[src/rtl/bt_air_pkg.sv]
// Shared constants, delay-line entry type and LFSR helpers for the multi-node air channel.
package bt_air_pkg;

    localparam int          FK_W         = 7;
    localparam logic [15:0] LFSR_TAPS    = 16'h002D;
    localparam logic [15:0] DEFAULT_SEED = 16'hACE1;

    typedef struct packed {
        logic            radiate;
        logic            data;
        logic [FK_W-1:0] fk;
    } air_entry_t;

    // Right-shifting Fibonacci form of x^16+x^14+x^13+x^11+1: feedback from bits 0,2,3,5.
    function automatic logic [15:0] lfsr_step(input logic [15:0] s);
        return {^(s & LFSR_TAPS), s[15:1]};
    endfunction

    function automatic logic [15:0] rotl16(input logic [15:0] x, input logic [3:0] n);
        logic [31:0] d;
        d = {x, x} << n;
        return d[31:16];
    endfunction

endpackage

[src/rtl/bt_air_delayline.sv]
// DELAY-stage shift line carrying one node's radiated bit and its launch-time channel.
module bt_air_delayline
    import bt_air_pkg::*;
#(
    parameter int DELAY = 1
) (
    input  logic       clk_6M,
    input  logic       rstz,
    input  air_entry_t din,
    output air_entry_t dout
);

    air_entry_t stage_reg [DELAY];

    always_ff @(posedge clk_6M or negedge rstz) begin
        if (!rstz) begin
            for (int k = 0; k < DELAY; k++) begin
                stage_reg[k] <= '0;
            end
        end else begin
            stage_reg[0] <= din;
            for (int k = 1; k < DELAY; k++) begin
                stage_reg[k] <= stage_reg[k-1];
            end
        end
    end

    assign dout = stage_reg[DELAY-1];

endmodule

[src/rtl/bt_air_channel.sv]
// Shared-medium channel model: routes each node's delayed transmit bit to every other
// node tuned to the same channel, with noise, bit-error injection and collision flags.
module bt_air_channel
    import bt_air_pkg::*;
#(
    parameter int          NODES = 2,
    parameter int          DELAY = 1,
    parameter logic [15:0] SEED  = DEFAULT_SEED
) (
    input  logic                  clk_6M,
    input  logic                  rstz,
    input  logic [NODES-1:0]      txen,
    input  logic [NODES-1:0]      txbit,
    input  logic [FK_W*NODES-1:0] txfk,
    input  logic [NODES-1:0]      rxen,
    input  logic [FK_W*NODES-1:0] rxfk,
    input  logic [NODES-1:0]      loadfreq_p,
    input  logic [7:0]            regi_settle,
    input  logic [15:0]           regi_ber_thresh,
    output logic [NODES-1:0]      rxbit,
    output logic [NODES-1:0]      carrier,
    output logic [NODES-1:0]      collision,
    output logic [15:0]           err_cnt
);

    logic [15:0]      lfsr_reg;
    logic [15:0]      err_cnt_reg;
    logic [NODES-1:0] rxbit_reg;
    logic [NODES-1:0] carrier_reg;
    logic [NODES-1:0] collision_reg;
    logic [NODES-1:0] rxbit_next;
    logic [NODES-1:0] carrier_next;
    logic [NODES-1:0] collision_next;
    logic [NODES-1:0] err_hit;
    logic [3:0]       err_add;
    logic [16:0]      err_sum;
    air_entry_t       line_out [NODES];

    genvar gi;
    generate
        for (gi = 0; gi < NODES; gi++) begin : g_node
            localparam logic [3:0] ROT = 4'((3 * gi) % 16);

            logic [FK_W-1:0] tx_fk_reg;
            logic [FK_W-1:0] rx_fk_reg;
            logic [7:0]      settle_cnt_reg;
            logic            settled;
            logic            listen;
            logic            err_bit;
            logic            hit_bit;
            logic [3:0]      hit_cnt;
            logic            node_rx;
            logic            node_car;
            logic            node_col;
            logic            node_err;
            air_entry_t      line_in;

            always_ff @(posedge clk_6M or negedge rstz) begin
                if (!rstz) begin
                    tx_fk_reg      <= '0;
                    rx_fk_reg      <= '0;
                    settle_cnt_reg <= '0;
                end else if (loadfreq_p[gi]) begin
                    tx_fk_reg      <= txfk[FK_W*gi +: FK_W];
                    rx_fk_reg      <= rxfk[FK_W*gi +: FK_W];
                    settle_cnt_reg <= regi_settle;
                end else if (settle_cnt_reg != 8'd0) begin
                    settle_cnt_reg <= settle_cnt_reg - 8'd1;
                end
            end

            assign settled = (settle_cnt_reg == 8'd0);
            assign listen  = rxen[gi] & settled;
            // Each node looks at a different rotation so error patterns are decorrelated.
            assign err_bit = (rotl16(lfsr_reg, ROT) < regi_ber_thresh);
            assign line_in = '{radiate: txen[gi] & settled, data: txbit[gi], fk: tx_fk_reg};

            bt_air_delayline #(
                .DELAY (DELAY)
            ) u_line (
                .clk_6M (clk_6M),
                .rstz   (rstz),
                .din    (line_in),
                .dout   (line_out[gi])
            );

            always_comb begin
                hit_cnt = '0;
                hit_bit = 1'b0;
                for (int i = 0; i < NODES; i++) begin
                    if (i != gi && line_out[i].radiate && line_out[i].fk == rx_fk_reg) begin
                        hit_cnt = hit_cnt + 4'd1;
                        hit_bit = line_out[i].data;
                    end
                end
            end

            always_comb begin
                node_rx  = 1'b0;
                node_car = 1'b0;
                node_col = 1'b0;
                node_err = 1'b0;
                if (listen) begin
                    if (hit_cnt == 4'd1) begin
                        node_rx  = hit_bit ^ err_bit;
                        node_car = 1'b1;
                        node_err = err_bit;
                    end else begin
                        node_rx  = lfsr_reg[gi];
                        node_col = (hit_cnt >= 4'd2);
                    end
                end
            end

            assign rxbit_next[gi]     = node_rx;
            assign carrier_next[gi]   = node_car;
            assign collision_next[gi] = node_col;
            assign err_hit[gi]        = node_err;
        end
    endgenerate

    always_comb begin
        err_add = '0;
        for (int k = 0; k < NODES; k++) begin
            err_add = err_add + {3'd0, err_hit[k]};
        end
        err_sum = {1'b0, err_cnt_reg} + {13'd0, err_add};
    end

    always_ff @(posedge clk_6M or negedge rstz) begin
        if (!rstz) begin
            lfsr_reg      <= SEED;
            err_cnt_reg   <= '0;
            rxbit_reg     <= '0;
            carrier_reg   <= '0;
            collision_reg <= '0;
        end else begin
            lfsr_reg      <= lfsr_step(lfsr_reg);
            err_cnt_reg   <= err_sum[16] ? 16'hFFFF : err_sum[15:0];
            rxbit_reg     <= rxbit_next;
            carrier_reg   <= carrier_next;
            collision_reg <= collision_next;
        end
    end

    assign rxbit     = rxbit_reg;
    assign carrier   = carrier_reg;
    assign collision = collision_reg;
    assign err_cnt   = err_cnt_reg;

endmodule
[config.mk]
export PLATFORM = asap7
export DESIGN_NAME = bt_air_channel
export DESIGN_NICKNAME = d
export VERILOG_FILES = /design/src/rtl/bt_air_pkg.sv /design/src/rtl/bt_air_delayline.sv /design/src/rtl/bt_air_channel.sv
export SDC_FILE = /design/constraint.sdc
export NUM_CORES = 1
export LEC_CHECK = 0
export BUFFER_PORTS_ARGS = -buffer_cell BUFx3_ASAP7_75t_R
export CAP_MARGIN = 20
export CORE_ASPECT_RATIO = 0.8
export CORE_MARGIN = 1.5
export CORE_UTILIZATION = 30
export CORNER = TC
export CTS_CLUSTER_DIAMETER = 25
export CTS_CLUSTER_SIZE = 8
export DETAILED_ROUTE_END_ITERATION = 10
export PLACE_DENSITY = 0.57
export SYNTH_ARGS = -nofsm -noshare
export SYNTH_HDL_FRONTEND = slang
export SYNTH_HIERARCHICAL = 1
export SYNTH_MINIMUM_KEEP_SIZE = 0
export SYNTH_SLANG_ARGS = --single-unit
[constraint.sdc]
# times in ps, capacitances in fF
create_clock -name clk_6M -period 500 [get_ports clk_6M]
set_input_delay 25 -clock clk_6M [delete_from_list [all_inputs] [get_ports clk_6M]]
set_output_delay 25 -clock clk_6M [all_outputs]
set_load 1 [all_outputs]
Yosys cells after proc, flatten, opt, wreduce, memory -nomap -nowiden
Index checks and enable logic that the tools add are counted.

Register bits: 100. Logic and storage cells: 69. Output and inout port bits: 22. Bits of input ports: 62.

Equality and inequality tests: 4. Mux-type cells: 25. Reductions and logical operators: 9. $lt $le $gt $ge: 4. Bitwise logic cells: 6. Add/sub/neg operators: 4.

Operators with widths (number): 16-bit < comparator (2); 8-bit 2-to-1 mux (4); 1-bit 2-to-1 mux (20); 16-bit by 2-bit adder with 17-bit output (1); 8-bit logical NOT (2); 16-bit 2-to-1 mux (1); 8-bit nonzero test (2); 16-bit XOR reduction (1); 8-bit by 1-bit subtractor with 8-bit output (second input constant) (2); 7-bit equality test (2); 4-bit by 1-bit equality test with 1-bit output (second input constant) (2); 4-bit by 2-bit greater-or-equal comparator with 1-bit output (second input constant) (2); 1-bit bitwise AND (4); 2-bit nonzero test (2); 1-bit by 1-bit adder with 2-bit output (1); 1-bit logical AND (2); 1-bit bitwise XOR (2).

Logic depth before layout (Yosys ltp)
Gate-level depths: netlist (run 1).

Depth after elaboration: 9. Gate-level depth with buffers: 11.

Hierarchy
The synthesis (run 1) kept the hierarchy.

Modules (own cells, without submodules): bt_air_channel (times used 1, seq. area each 30.326 um^2, cells an instance 485, area an instance 70.640 um^2); bt_air_delayline (times used 2, seq. area each 3.412 um^2, cells an instance 19, area an instance 4.112 um^2).

Worst setup path after synthesis (run 1)
OpenSTA, ideal clock, no wires.

Path type: reg-to-reg. Start point: register g_node[0].rx_fk_reg[3]. End point: register err_cnt_reg[9], in the netlist err_cnt[9]. Stages on the path, launching flop included: 11. Data required time: 476.4 ps. Data arrival time: 382.6 ps. Buffers on the path: 2. Slack: 93.8 ps. Setup time: 23.6 ps. Cell sequence: DFFASRHQNx1 -> XNOR2x1 -> OR4x1 -> OR5x1 -> BUFx3 -> OR4x1 -> OA211x2 -> AO21x2 -> OR3x1 -> BUFx6f -> OAI21x1.

Word-level cells in the longest chain between the ends: 9.

RTL lines: start: declaration (RTL line bt_air_channel.sv:45) `logic [FK_W-1:0] rx_fk_reg;`; start signal: assignment (RTL line bt_air_channel.sv:65) `rx_fk_reg <= rxfk[FK_W*gi +: FK_W];`; 7-bit equality test (RTL line bt_air_channel.sv:91) `if (i != gi && line_out[i].radiate && line_out[i].fk == rx_fk_reg) begin`; 1-bit logical AND (RTL line bt_air_channel.sv:91); 1-bit 2-to-1 mux (RTL line bt_air_channel.sv:91); 4-bit by 1-bit equality test with 1-bit output (RTL line bt_air_channel.sv:104) `if (hit_cnt == 4'd1) begin`; 1-bit 2-to-1 mux (RTL line bt_air_channel.sv:104); 1-bit 2-to-1 mux (RTL line bt_air_channel.sv:103) `if (listen) begin`; 1-bit by 1-bit adder with 2-bit output (RTL line bt_air_channel.sv:125) `err_add = err_add + {3'd0, err_hit[k]};`; 16-bit by 2-bit adder with 17-bit output (RTL line bt_air_channel.sv:127) `err_sum = {1'b0, err_cnt_reg} + {13'd0, err_add};`; 16-bit 2-to-1 mux (RTL line bt_air_channel.sv:139) `err_cnt_reg <= err_sum[16] ? 16'hFFFF : err_sum[15:0];`; end signal: assignment (RTL line bt_air_channel.sv:139); end: declaration (RTL line bt_air_channel.sv:27) `logic [15:0] err_cnt_reg;`.

No other way between the ends. A chain may end at the register's enable or synchronous reset.

Worst setup path after layout (run 1)
Start point: register g_node[0].rx_fk_reg[3]. End point: register err_cnt_reg[0], in the netlist err_cnt[0].

The elaborated chain is that of the path after synthesis.

==> out/metrics.csv, run 1 <==
stage,metric,value,unit
power_and_ir_drop,clock network fraction of total power,31.9,%
synth,Syn Inst Count,523,
sta,Slew @ Worst Pin,130,ps
setup_path,FF-to-FF Start,g_node[0].rx_fk_reg[3]$_DFFE_PN0P_,
cts,CTS Root Cell,BUFx4,
sta,final hold violations,0,
cells_and_area,post-route cell area,99.1,um2
route,routed via count,5311,
cells_and_area,nets@finish,832,
power_and_ir_drop,Max IR drop VDD,1.59,mV
global_route,GRT Max-Usage Layer,M2,
floorplanning,Starting Density,30.5,%
run_status,status,"complete, no violations",
sta,Rel. slew slack,59.2,%
synth,top-area cell type share of the netlist area,47.1,%
synth,post-synthesis cell area,78.9,um2
cts,"Reg clk slew, reported paths",28,ps
synth,Synthesis Warnings,34,
power_and_ir_drop,PD cells,4220,nW/um2
global_route,Global Route Usage Sum,5.24,%
global_route,GR Overflow Total,0,
floorplanning,Rows,53,
synth,"flops & latches, synth",98,
route,DR WL/cell,1.78,um
synth,Cell variety after synth,45,
setup_path,critical path class,flop to flop,
cts,Worst-Skew Late Latency,66,ps
placed_design,gpl congestion,0.527,
sta,Max Slew Vio Count,0,
sta,Clock Skew,4.50,ps
setup_path,Crit Path Max Fanout,6,
cells_and_area,Area Growth Syn to Fin,25.7,%
power_and_ir_drop,Logic pwr share,21.6,%
power_and_ir_drop,Tot Pwr,0.418,mW
route,Pre-antenna DRT Iters,4,
floorplanning,Die ar.,370,um2
cells_and_area,diode count,0,
setup_path,crit start category,flop,
global_route,M3 Use GR,9.52,%
power_and_ir_drop,Sequential Power Share,46.4,%
setup_path,Worst EP arrival,479,ps
power_and_ir_drop,switching share of power,30.2,%
placed_design,hpwl dp,1200,um
cts,CTS Buf Count,9,
route,Vias/cell,6.03,
setup_path,flop-to-flop setup slack,68,ps
synth,syn avg cell area,0.151,um2
global_route,first-pass GRT wire length,2500,um
cts,clk sink count,98,
sta,Setup TNS Final,0,ps
cells_and_area,"commonest cells after routing, fill and taps aside","DFFASRHQNx1 (98), TIEHIx1 (98), BUFx3 (86), BUFx2 (76), INVx1 (63)",
route,Iter 0 DRT Violations,110,
floorplanning,Die Wd,21.1,um
route,remaining antenna violation count,0,
route,Residual DRC,0,
sta,RSZ-0062 raised after global routing,false,
power_and_ir_drop,Int Pwr,0.292,mW
placed_design,Port Buf Inserts,81,
setup_path,Worst setup endpoint,err_cnt[0]$_DFF_PN0_,
setup_path,WP data required,547,ps
setup_path,worst reg2reg path depth,8,
setup_path,reg-to-reg critical path endpoint,err_cnt[0]$_DFF_PN0_,
global_route,M2 usage,12.7,%
cts,post-CTS setup buffer count,0,
sta,final setup vio count,0,
synth,"Seq/Total Area, Yosys",47.1,%
global_route,largest net degree at the start of global routing,31,
cells_and_area,max reg flops,18,
global_route,vias in the first global route,4985,
floorplanning,Die Y-Extent,17.5,um
cts,clock buffer depth,2,
power_and_ir_drop,Sw Pwr,0.126,mW
power_and_ir_drop,Lkg Pwr,71.8,nW
floorplanning,IO Pins,84,
cts,CTS tree,done,
cts,H-tree depth,3,
floorplanning,Core ar.,259,um2
sta,Fmax achieved,2.32,GHz
cells_and_area,share of cells above drive strength 1,43.0,%
placed_design,placed inst area,91.9,um2
sta,post-layout min period,432,ps
setup_path,crit path launch,g_node[0].rx_fk_reg[3]$_DFFE_PN0P_,
worst_hold_path,min-delay worst type,input port to async pin,
setup_path,crit end category,flop,
run,max cap viols,0,
global_route,M4 Usage GRT,1.63,%
synth,top cell type by total area after synthesis,DFFASRHQNx1,
synth,largest cells by area after synthesis,"DFFASRHQNx1 (47%), XNOR2x2 (5.9%), AO21x1 (5.2%)",
sta,Final Cycle Share,86.3,%
route,Detailed Route WL,1570,um
[logic make-up after synthesis]
group | synth area share, %
simple gates | 18.9
compound gates | 15.5
buf+inv | 7.41
flops | 47.1
xor+xnor | 9.61
fa+ha+maj | 1.16
other cells | 0.222
[per-stage QoR]
stage	worst slack [ps]	hold slack [ps]	cells	utilization, %
final	68.3	1.59	881	38.3
after global routing	56.8	0.00567	881	38.3
after floorplan	93.8	-1.67	619	-
after CTS	67.2	0.168	877	38.2
after detailed placement	67.0	29.2	790	35.5
after global placement	72.0	29.3	790	35.5
[Yosys cell counts (all sizes together)]
master / n
AND2: 34
AND3: 15
AND4: 9
AND5: 2
AO21: 48
AO211: 3
AO22: 1
AO31: 1
AO32: 1
AOI21: 9
AOI211: 2
AOI22: 2
BUF: 21
DFFASRHQN: 98
INV: 81
MAJ: 7
NAND2: 16
NAND3: 2
NOR2: 27
NOR3: 5
OA21: 11
OA211: 14
OA22: 4
OA31: 1
OAI21: 10
OAI22: 3
OR2: 10
OR3: 16
OR4: 13
OR5: 6
TIEHI: 3
TIELO: 1
XNOR2: 32
XOR2: 15
[worst min path at each step]
stage                  start                                  to  slack (ps)
floorplan               rstz               lfsr_reg[0]$_DFF_PN1_          -2
global placement    txbit[1]  g_node[1].u_line/dout[7]$_DFF_PN0_          29
detailed placement  txbit[1]  g_node[1].u_line/dout[7]$_DFF_PN0_          29
CTS                  txen[1]  g_node[1].u_line/dout[8]$_DFF_PN0_         0.2
global route            rstz                  rxbit[1]$_DFF_PN0_       0.006
finish                  rstz               err_cnt[15]$_DFF_PN0_           2
[routing by layer]
layer / wire length, um / part of all wire, %
M2: 693 / 44
M3: 695 / 44
M4: 101 / 6.4
M5: 81 / 5.2
M6: 0 / 0
M7: 0 / 0
[area by class of cell]
class	instances	area (um2)
well taps	106	3.09
clock buffers	13	1.52
repair buffers	161	13.0
inverters	81	4.07
tie cells	100	4.37
clock inverters	3	0.262
fillers	1326	160
flip-flops and latches	98	37.1
multi-input cells	319	35.7
[power by group through the flow]
stage               Combinational [mW]  Clock, mW  Sequential [mW]
floorplan                       0.0580          0            0.199
global placement                0.0800          0            0.200
detailed placement              0.0802          0            0.200
CTS                             0.0902      0.138            0.194
global route                    0.0956      0.144            0.195
finish                          0.0903      0.134            0.194
[worst max-delay path: stages (launching register included)]
cell and delay (ps):
DFFASRHQNx1 72, XNOR2x1 27, OR4x1 38, OR5x1 57, OR4x1 51, OA211x2 40
AO21x2 36, OR3x1 64, NAND2x2 25
[timing repair]
action,in CTS,in global routing
gates resized for setup,0,0
setup endpoints to repair,0,0
hold buffers,71,4
endpoints found under the hold margin,84,4
Note: power is estimated with default switching activity, not from simulation.
==> inputs of run 2 (changes only) <==
CORE_UTILIZATION = 55   (was 30)
PLACE_DENSITY = 0.86   (was 0.57)
clock period = 470 ps   (was 500 ps; I/O delays follow)
==> out/metrics.csv, run 2 (synthesis results as in run 1) <==
stage,metric,value,unit
cells_and_area,share of cells above drive strength 1,42.9,%
cts,CTS Root Cell,BUFx4,
setup_path,Max stage delay on crit path,74,ps
floorplanning,Core ar.,140,um2
route,remaining antenna violation count,0,
setup_path,slowest CP cell,DFFASRHQNx1,
sta,Max Slew Vio Count,0,
power_and_ir_drop,switching share of power,30.8,%
cells_and_area,diode count,0,
setup_path,"most used cell, CP",OR4x1,
floorplanning,Die Wd,16.4,um
global_route,first-pass GRT wire length,2550,um
sta,Rel. slew slack,25.3,%
cts,"Reg clk slew, reported paths",32,ps
route,Pre-antenna DRT Iters,4,
power_and_ir_drop,Int Pwr,0.315,mW
power_and_ir_drop,Lkg Pwr,72.1,nW
power_and_ir_drop,Sw Pwr,0.140,mW
power_and_ir_drop,PD cells,4630,nW/um2
global_route,vias in the first global route,5258,
setup_path,crit-path cells,XNOR2x1 -> OR4x1 -> OR5x1 -> OR4x1 -> OA211x2 -> AO21x2 -> OR3x1 -> NAND2x2,
route,Residual DRC,0,
cells_and_area,max reg flops,18,
worst_hold_path,min-delay worst type,input port to async pin,
route,Vias/cell,6.63,
setup_path,crit end category,flop,
cells_and_area,Final Core Density,70.1,%
floorplanning,Starting Density,56.2,%
setup_path,crit start category,flop,
placed_design,hpwl dp,1160,um
cts,CTS Buf Count,9,
route,routed via count,5653,
power_and_ir_drop,clock network fraction of total power,33.2,%
sta,post-layout min period,436,ps
cells_and_area,"commonest cells after routing, fill and taps aside","DFFASRHQNx1 (98), TIEHIx1 (98), BUFx3 (85), BUFx2 (76), INVx1 (63)",
sta,worst hold slack,0.342,ps
cts,post-CTS setup buffer count,0,
global_route,GR Overflow Total,0,
cts,clock buffer depth,2,
cts,Worst-Skew Late Latency,68,ps
floorplanning,IO Pins,84,
cts,CTS resizes,0,
power_and_ir_drop,Max IR drop VDD,2.04,mV
sta,Fmax achieved,2.30,GHz
run_status,status,"complete, no violations",
floorplanning,Die ar.,225,um2
sta,final hold violations,0,
cts,CTS tree,done,
placed_design,Port Buf Inserts,81,
cts,clk sink count,98,
route,Detailed Route WL,1550,um
sta,RSZ-0062 raised after global routing,false,
sta,Setup TNS Final,0,ps
cts,H-tree depth,3,
floorplanning,Rows,39,
setup_path,Worst EP arrival,482,ps
global_route,Global Route Usage Sum,8.52,%
run,max cap viols,0,
power_and_ir_drop,Sequential Power Share,45.5,%
sta,Final Cycle Share,92.7,%
setup_path,WP data required,517,ps
setup_path,Crit Path Max Fanout,6,
power_and_ir_drop,Logic pwr share,21.3,%
floorplanning,Die Y-Extent,13.7,um
route,Iter 0 DRT Violations,115,
cts,hold_buf cts,71,
sta,Slew @ Worst Pin,239,ps
cells_and_area,Area Growth Syn to Fin,24.8,%
cells_and_area,nets@finish,831,
route,DR WL/cell,1.82,um
placed_design,gpl congestion,0.558,
cells_and_area,# fillers,614,
setup_path,critical path class,flop to flop,
sta,Clock Skew,6.83,ps
sta,final setup vio count,0,
global_route,largest net degree at the start of global routing,70,
-- run 2: cell types whose count changed in the layout (fill, tap and decap cells not counted), sizes merged --
cell  previous run  this run
BUF            174       173
-- run 2: layout make-up --
| type | count | area (um2) | area share, % |
|---|---|---|---|
| timing repair buffer | 160 | 12.9 | 13.1 |
| tap | 78 | 2.27 | 2.31 |
| sequential | 98 | 37.1 | 37.8 |
| clock inverter | 3 | 0.350 | 0.356 |
| clock buffer | 13 | 1.57 | 1.60 |
| multi-input combinational | 319 | 35.7 | 36.3 |
| inverter | 81 | 4.07 | 4.13 |
| tie | 100 | 4.37 | 4.45 |
-- run 2: stage by stage --
stage | cell area [um2] | power (mW) | setup slack (ps) | instances
finish | 98.4 | 0.456 | 34.4 | 852
floorplan | 83.1 | 0.273 | 63.8 | 619
CTS | 98.1 | 0.454 | 35.9 | 848
global placement | 91.0 | 0.296 | 47.7 | 761
detailed placement | 91.0 | 0.298 | 36.7 | 761
global route | 98.4 | 0.469 | 24.9 | 852
-- run 2: per-layer routing --
metal,GRT usage (%),up-vias,share of wire (%),wire length (um)
M1,-,2110,-,-
M2,18.5,3064,34,526
M3,17.7,404,51,791
M4,2.43,75,10,155
M5,2.99,0,5.0,77
M6,0,0,0,0
M7,0,-,0,0
-- run 2: critical path: cells and delay by family (launching register included) --
family          cells  cell delay, ps
simple gates        5             234
xor+xnor            1              28
flops               1              74
compound gates      2              78
-- run 2: worst paths after layout --
| check | startpoint | endpoint | slack (ps) | cells past startpoint |
|---|---|---|---|---|
| max reg2reg | g_node[0].rx_fk_reg[3]$_DFFE_PN0P_ | err_cnt[0]$_DFF_PN0_ | 34 | 8 |
| max in group asynchronous | rstz | g_node[0].tx_fk_reg[3]$_DFFE_PN0P_ | 343 | 3 |
| min | rstz | g_node[1].rx_fk_reg[3]$_DFFE_PN0P_ | 0.3 | 2 |
| max | g_node[0].rx_fk_reg[3]$_DFFE_PN0P_ | err_cnt[0]$_DFF_PN0_ | 34 | 8 |
| min in group clk_6M | rxfk[11] | g_node[1].rx_fk_reg[4]$_DFFE_PN0P_ | 3 | 4 |
| min reg2reg | g_node[1].tx_fk_reg[4]$_DFFE_PN0P_ | g_node[1].u_line/dout[4]$_DFF_PN0_ | 46 | 1 |
-- run 2: power by group through the flow --
| stage | Clock, mW | Combinational [mW] | Sequential (mW) |
|---|---|---|---|
| finish | 0.151 | 0.0973 | 0.207 |
| global route | 0.158 | 0.102 | 0.208 |
| CTS | 0.151 | 0.0955 | 0.207 |
| detailed placement | 0 | 0.0851 | 0.213 |
| global placement | 0 | 0.0836 | 0.212 |
| floorplan | 0 | 0.0617 | 0.211 |
==> inputs of run 3 (changes only) <==
clock period = 440 ps   (was 470 ps; I/O delays follow)
==> out/metrics.csv, run 3 (synthesis results as in run 1) <==
stage,metric,value,unit
sta,Max Slew Vio Count,0,
cts,clk sink count,98,
placed_design,Port Buf Inserts,81,
cts,CTS tree,done,
floorplanning,Core ar.,140,um2
setup_path,slowest CP cell,DFFASRHQNx1,
route,Detailed Route WL,1580,um
setup_path,crit end category,flop,
sta,Fmax achieved,2.31,GHz
power_and_ir_drop,Lkg Pwr,72.8,nW
setup_path,Max stage delay on crit path,74,ps
cts,H-tree depth,3,
cells_and_area,Area Growth Syn to Fin,25.6,%
floorplanning,Die Wd,16.4,um
sta,Final Cycle Share,98.3,%
route,wl on M2,537,um
setup_path,crit start category,flop,
sta,Slew @ Worst Pin,230,ps
floorplanning,Die ar.,225,um2
route,Residual DRC,0,
power_and_ir_drop,Max IR drop VDD,2.70,mV
floorplanning,Rows,39,
run_status,status,"complete, no violations",
worst_hold_path,min-delay worst type,input port to flop,
power_and_ir_drop,PD cells,4830,nW/um2
cells_and_area,Final Core Density,70.5,%
cells_and_area,nets@finish,843,
placed_design,hpwl dp,1130,um
route,Pre-antenna DRT Iters,4,
global_route,largest net degree at the start of global routing,60,
global_route,GR Overflow Total,0,
placed_design,placed inst area,91.2,um2
sta,worst hold slack,4.06,ps
cells_and_area,"commonest cells after routing, fill and taps aside","DFFASRHQNx1 (98), TIEHIx1 (98), BUFx2 (87), BUFx3 (87), INVx1 (63)",
floorplanning,IO Pins,84,
floorplanning,Starting Density,56.2,%
route,Iter 0 DRT Violations,108,
cts,CTS Root Cell,BUFx4,
route,DR WL M3,803,um
route,DR WL/cell,1.83,um
cells_and_area,share of cells above drive strength 1,43.7,%
route,routed via count,5673,
setup_path,crit-path cells,XNOR2x1 -> OR4x1 -> OR5x1 -> OR4x1 -> OA211x2 -> AO21x2 -> OR3x1 -> NAND2x2,
placed_design,Post-Place Cells,763,
route,remaining antenna violation count,0,
cts,post-CTS setup buffer count,0,
sta,Rel. slew slack,28.1,%
setup_path,Crit Path Max Fanout,6,
cts,"Reg clk slew, reported paths",26,ps
setup_path,"most used cell, CP",OR4x1,
global_route,Global Route Usage Sum,8.62,%
sta,Clock Skew,4.94,ps
setup_path,WP data required,487,ps
cells_and_area,Non-Filler Instances,863,
cts,Worst-Skew Late Latency,67,ps
setup_path,worst reg2reg path depth,8,
sta,final setup vio count,0,
cts,CTS Buf Count,9,
cts,clock buffer depth,2,
setup_path,critical path class,flop to flop,
global_route,vias in the first global route,5326,
sta,final hold violations,0,
worst_hold_path,Worst Hold Depth,4,
cells_and_area,diode count,0,
cells_and_area,max reg flops,18,
floorplanning,Die Y-Extent,13.7,um
placed_design,gpl congestion,0.564,
route,Vias/cell,6.57,
run,max cap viols,0,
cts,CTS resizes,0,
sta,RSZ-0062 raised after global routing,false,
route,M4 wire length,154,um
sta,Setup TNS Final,0,ps
global_route,first-pass GRT wire length,2540,um
setup_path,Worst EP arrival,480,ps
sta,post-layout min period,433,ps
cells_and_area,post-route cell area,99.1,um2
cts,hold_buf cts,76,
## run 3: final cells by class
cell class | count | area (um2)
clock inverter | 1 | 0.0729
inverter | 81 | 4.07
sequential | 98 | 37.1
clock buffer | 14 | 1.65
multi-input combinational | 319 | 35.7
timing repair buffer | 172 | 13.8
tap | 78 | 2.27
tie | 100 | 4.37
fill | 621 | 41.4
## run 3: through the flow
step / power [mW] / setup WS (ps)
floorplan: 0.292 / 33.8
global placement: 0.316 / 16.2
detailed placement: 0.318 / 8.45
CTS: 0.477 / 8.15
global route: 0.494 / 1.40
finish: 0.479 / 7.47
## run 3: worst paths after layout
check / start / end / slack, ps
max in group asynchronous: rstz / g_node[0].rx_fk_reg[5]$_DFFE_PN0P_ / 300
min in group asynchronous: rstz / g_node[1].tx_fk_reg[1]$_DFFE_PN0P_ / 13
min: txfk[6] / g_node[0].tx_fk_reg[6]$_DFFE_PN0P_ / 4
max reg2reg: g_node[0].rx_fk_reg[3]$_DFFE_PN0P_ / err_cnt[1]$_DFF_PN0_ / 7
min reg2reg: g_node[1].tx_fk_reg[2]$_DFFE_PN0P_ / g_node[1].u_line/dout[2]$_DFF_PN0_ / 45
max: g_node[0].rx_fk_reg[3]$_DFFE_PN0P_ / err_cnt[1]$_DFF_PN0_ / 7
## run 3: where the power goes
group          total [mW]  internal [mW]  switching, mW  leakage (nW)
sequential          0.221          0.209         0.0128          16.4
combinational       0.106         0.0591         0.0467          54.2
clock               0.152         0.0688         0.0828          2.14
total               0.479          0.337          0.142          72.8
## run 3: routing by layer
| metal | track usage [%] | share of wire, % | vias to the layer above |
|---|---|---|---|
| M1 | - | - | 2132 |
| M2 | 18.3 | 34 | 3083 |
| M3 | 17.8 | 51 | 387 |
| M4 | 3.05 | 9.8 | 71 |
| M5 | 3.17 | 5.1 | 0 |
| M6 | 0 | 0 | 0 |
| M7 | 0 | 0 | - |
## run 3: critical path: cells and delay by family (launching register included)
family	cells	cell delay, ps
compound gates	2	78
flops	1	74
xor+xnor	1	28
simple gates	5	232
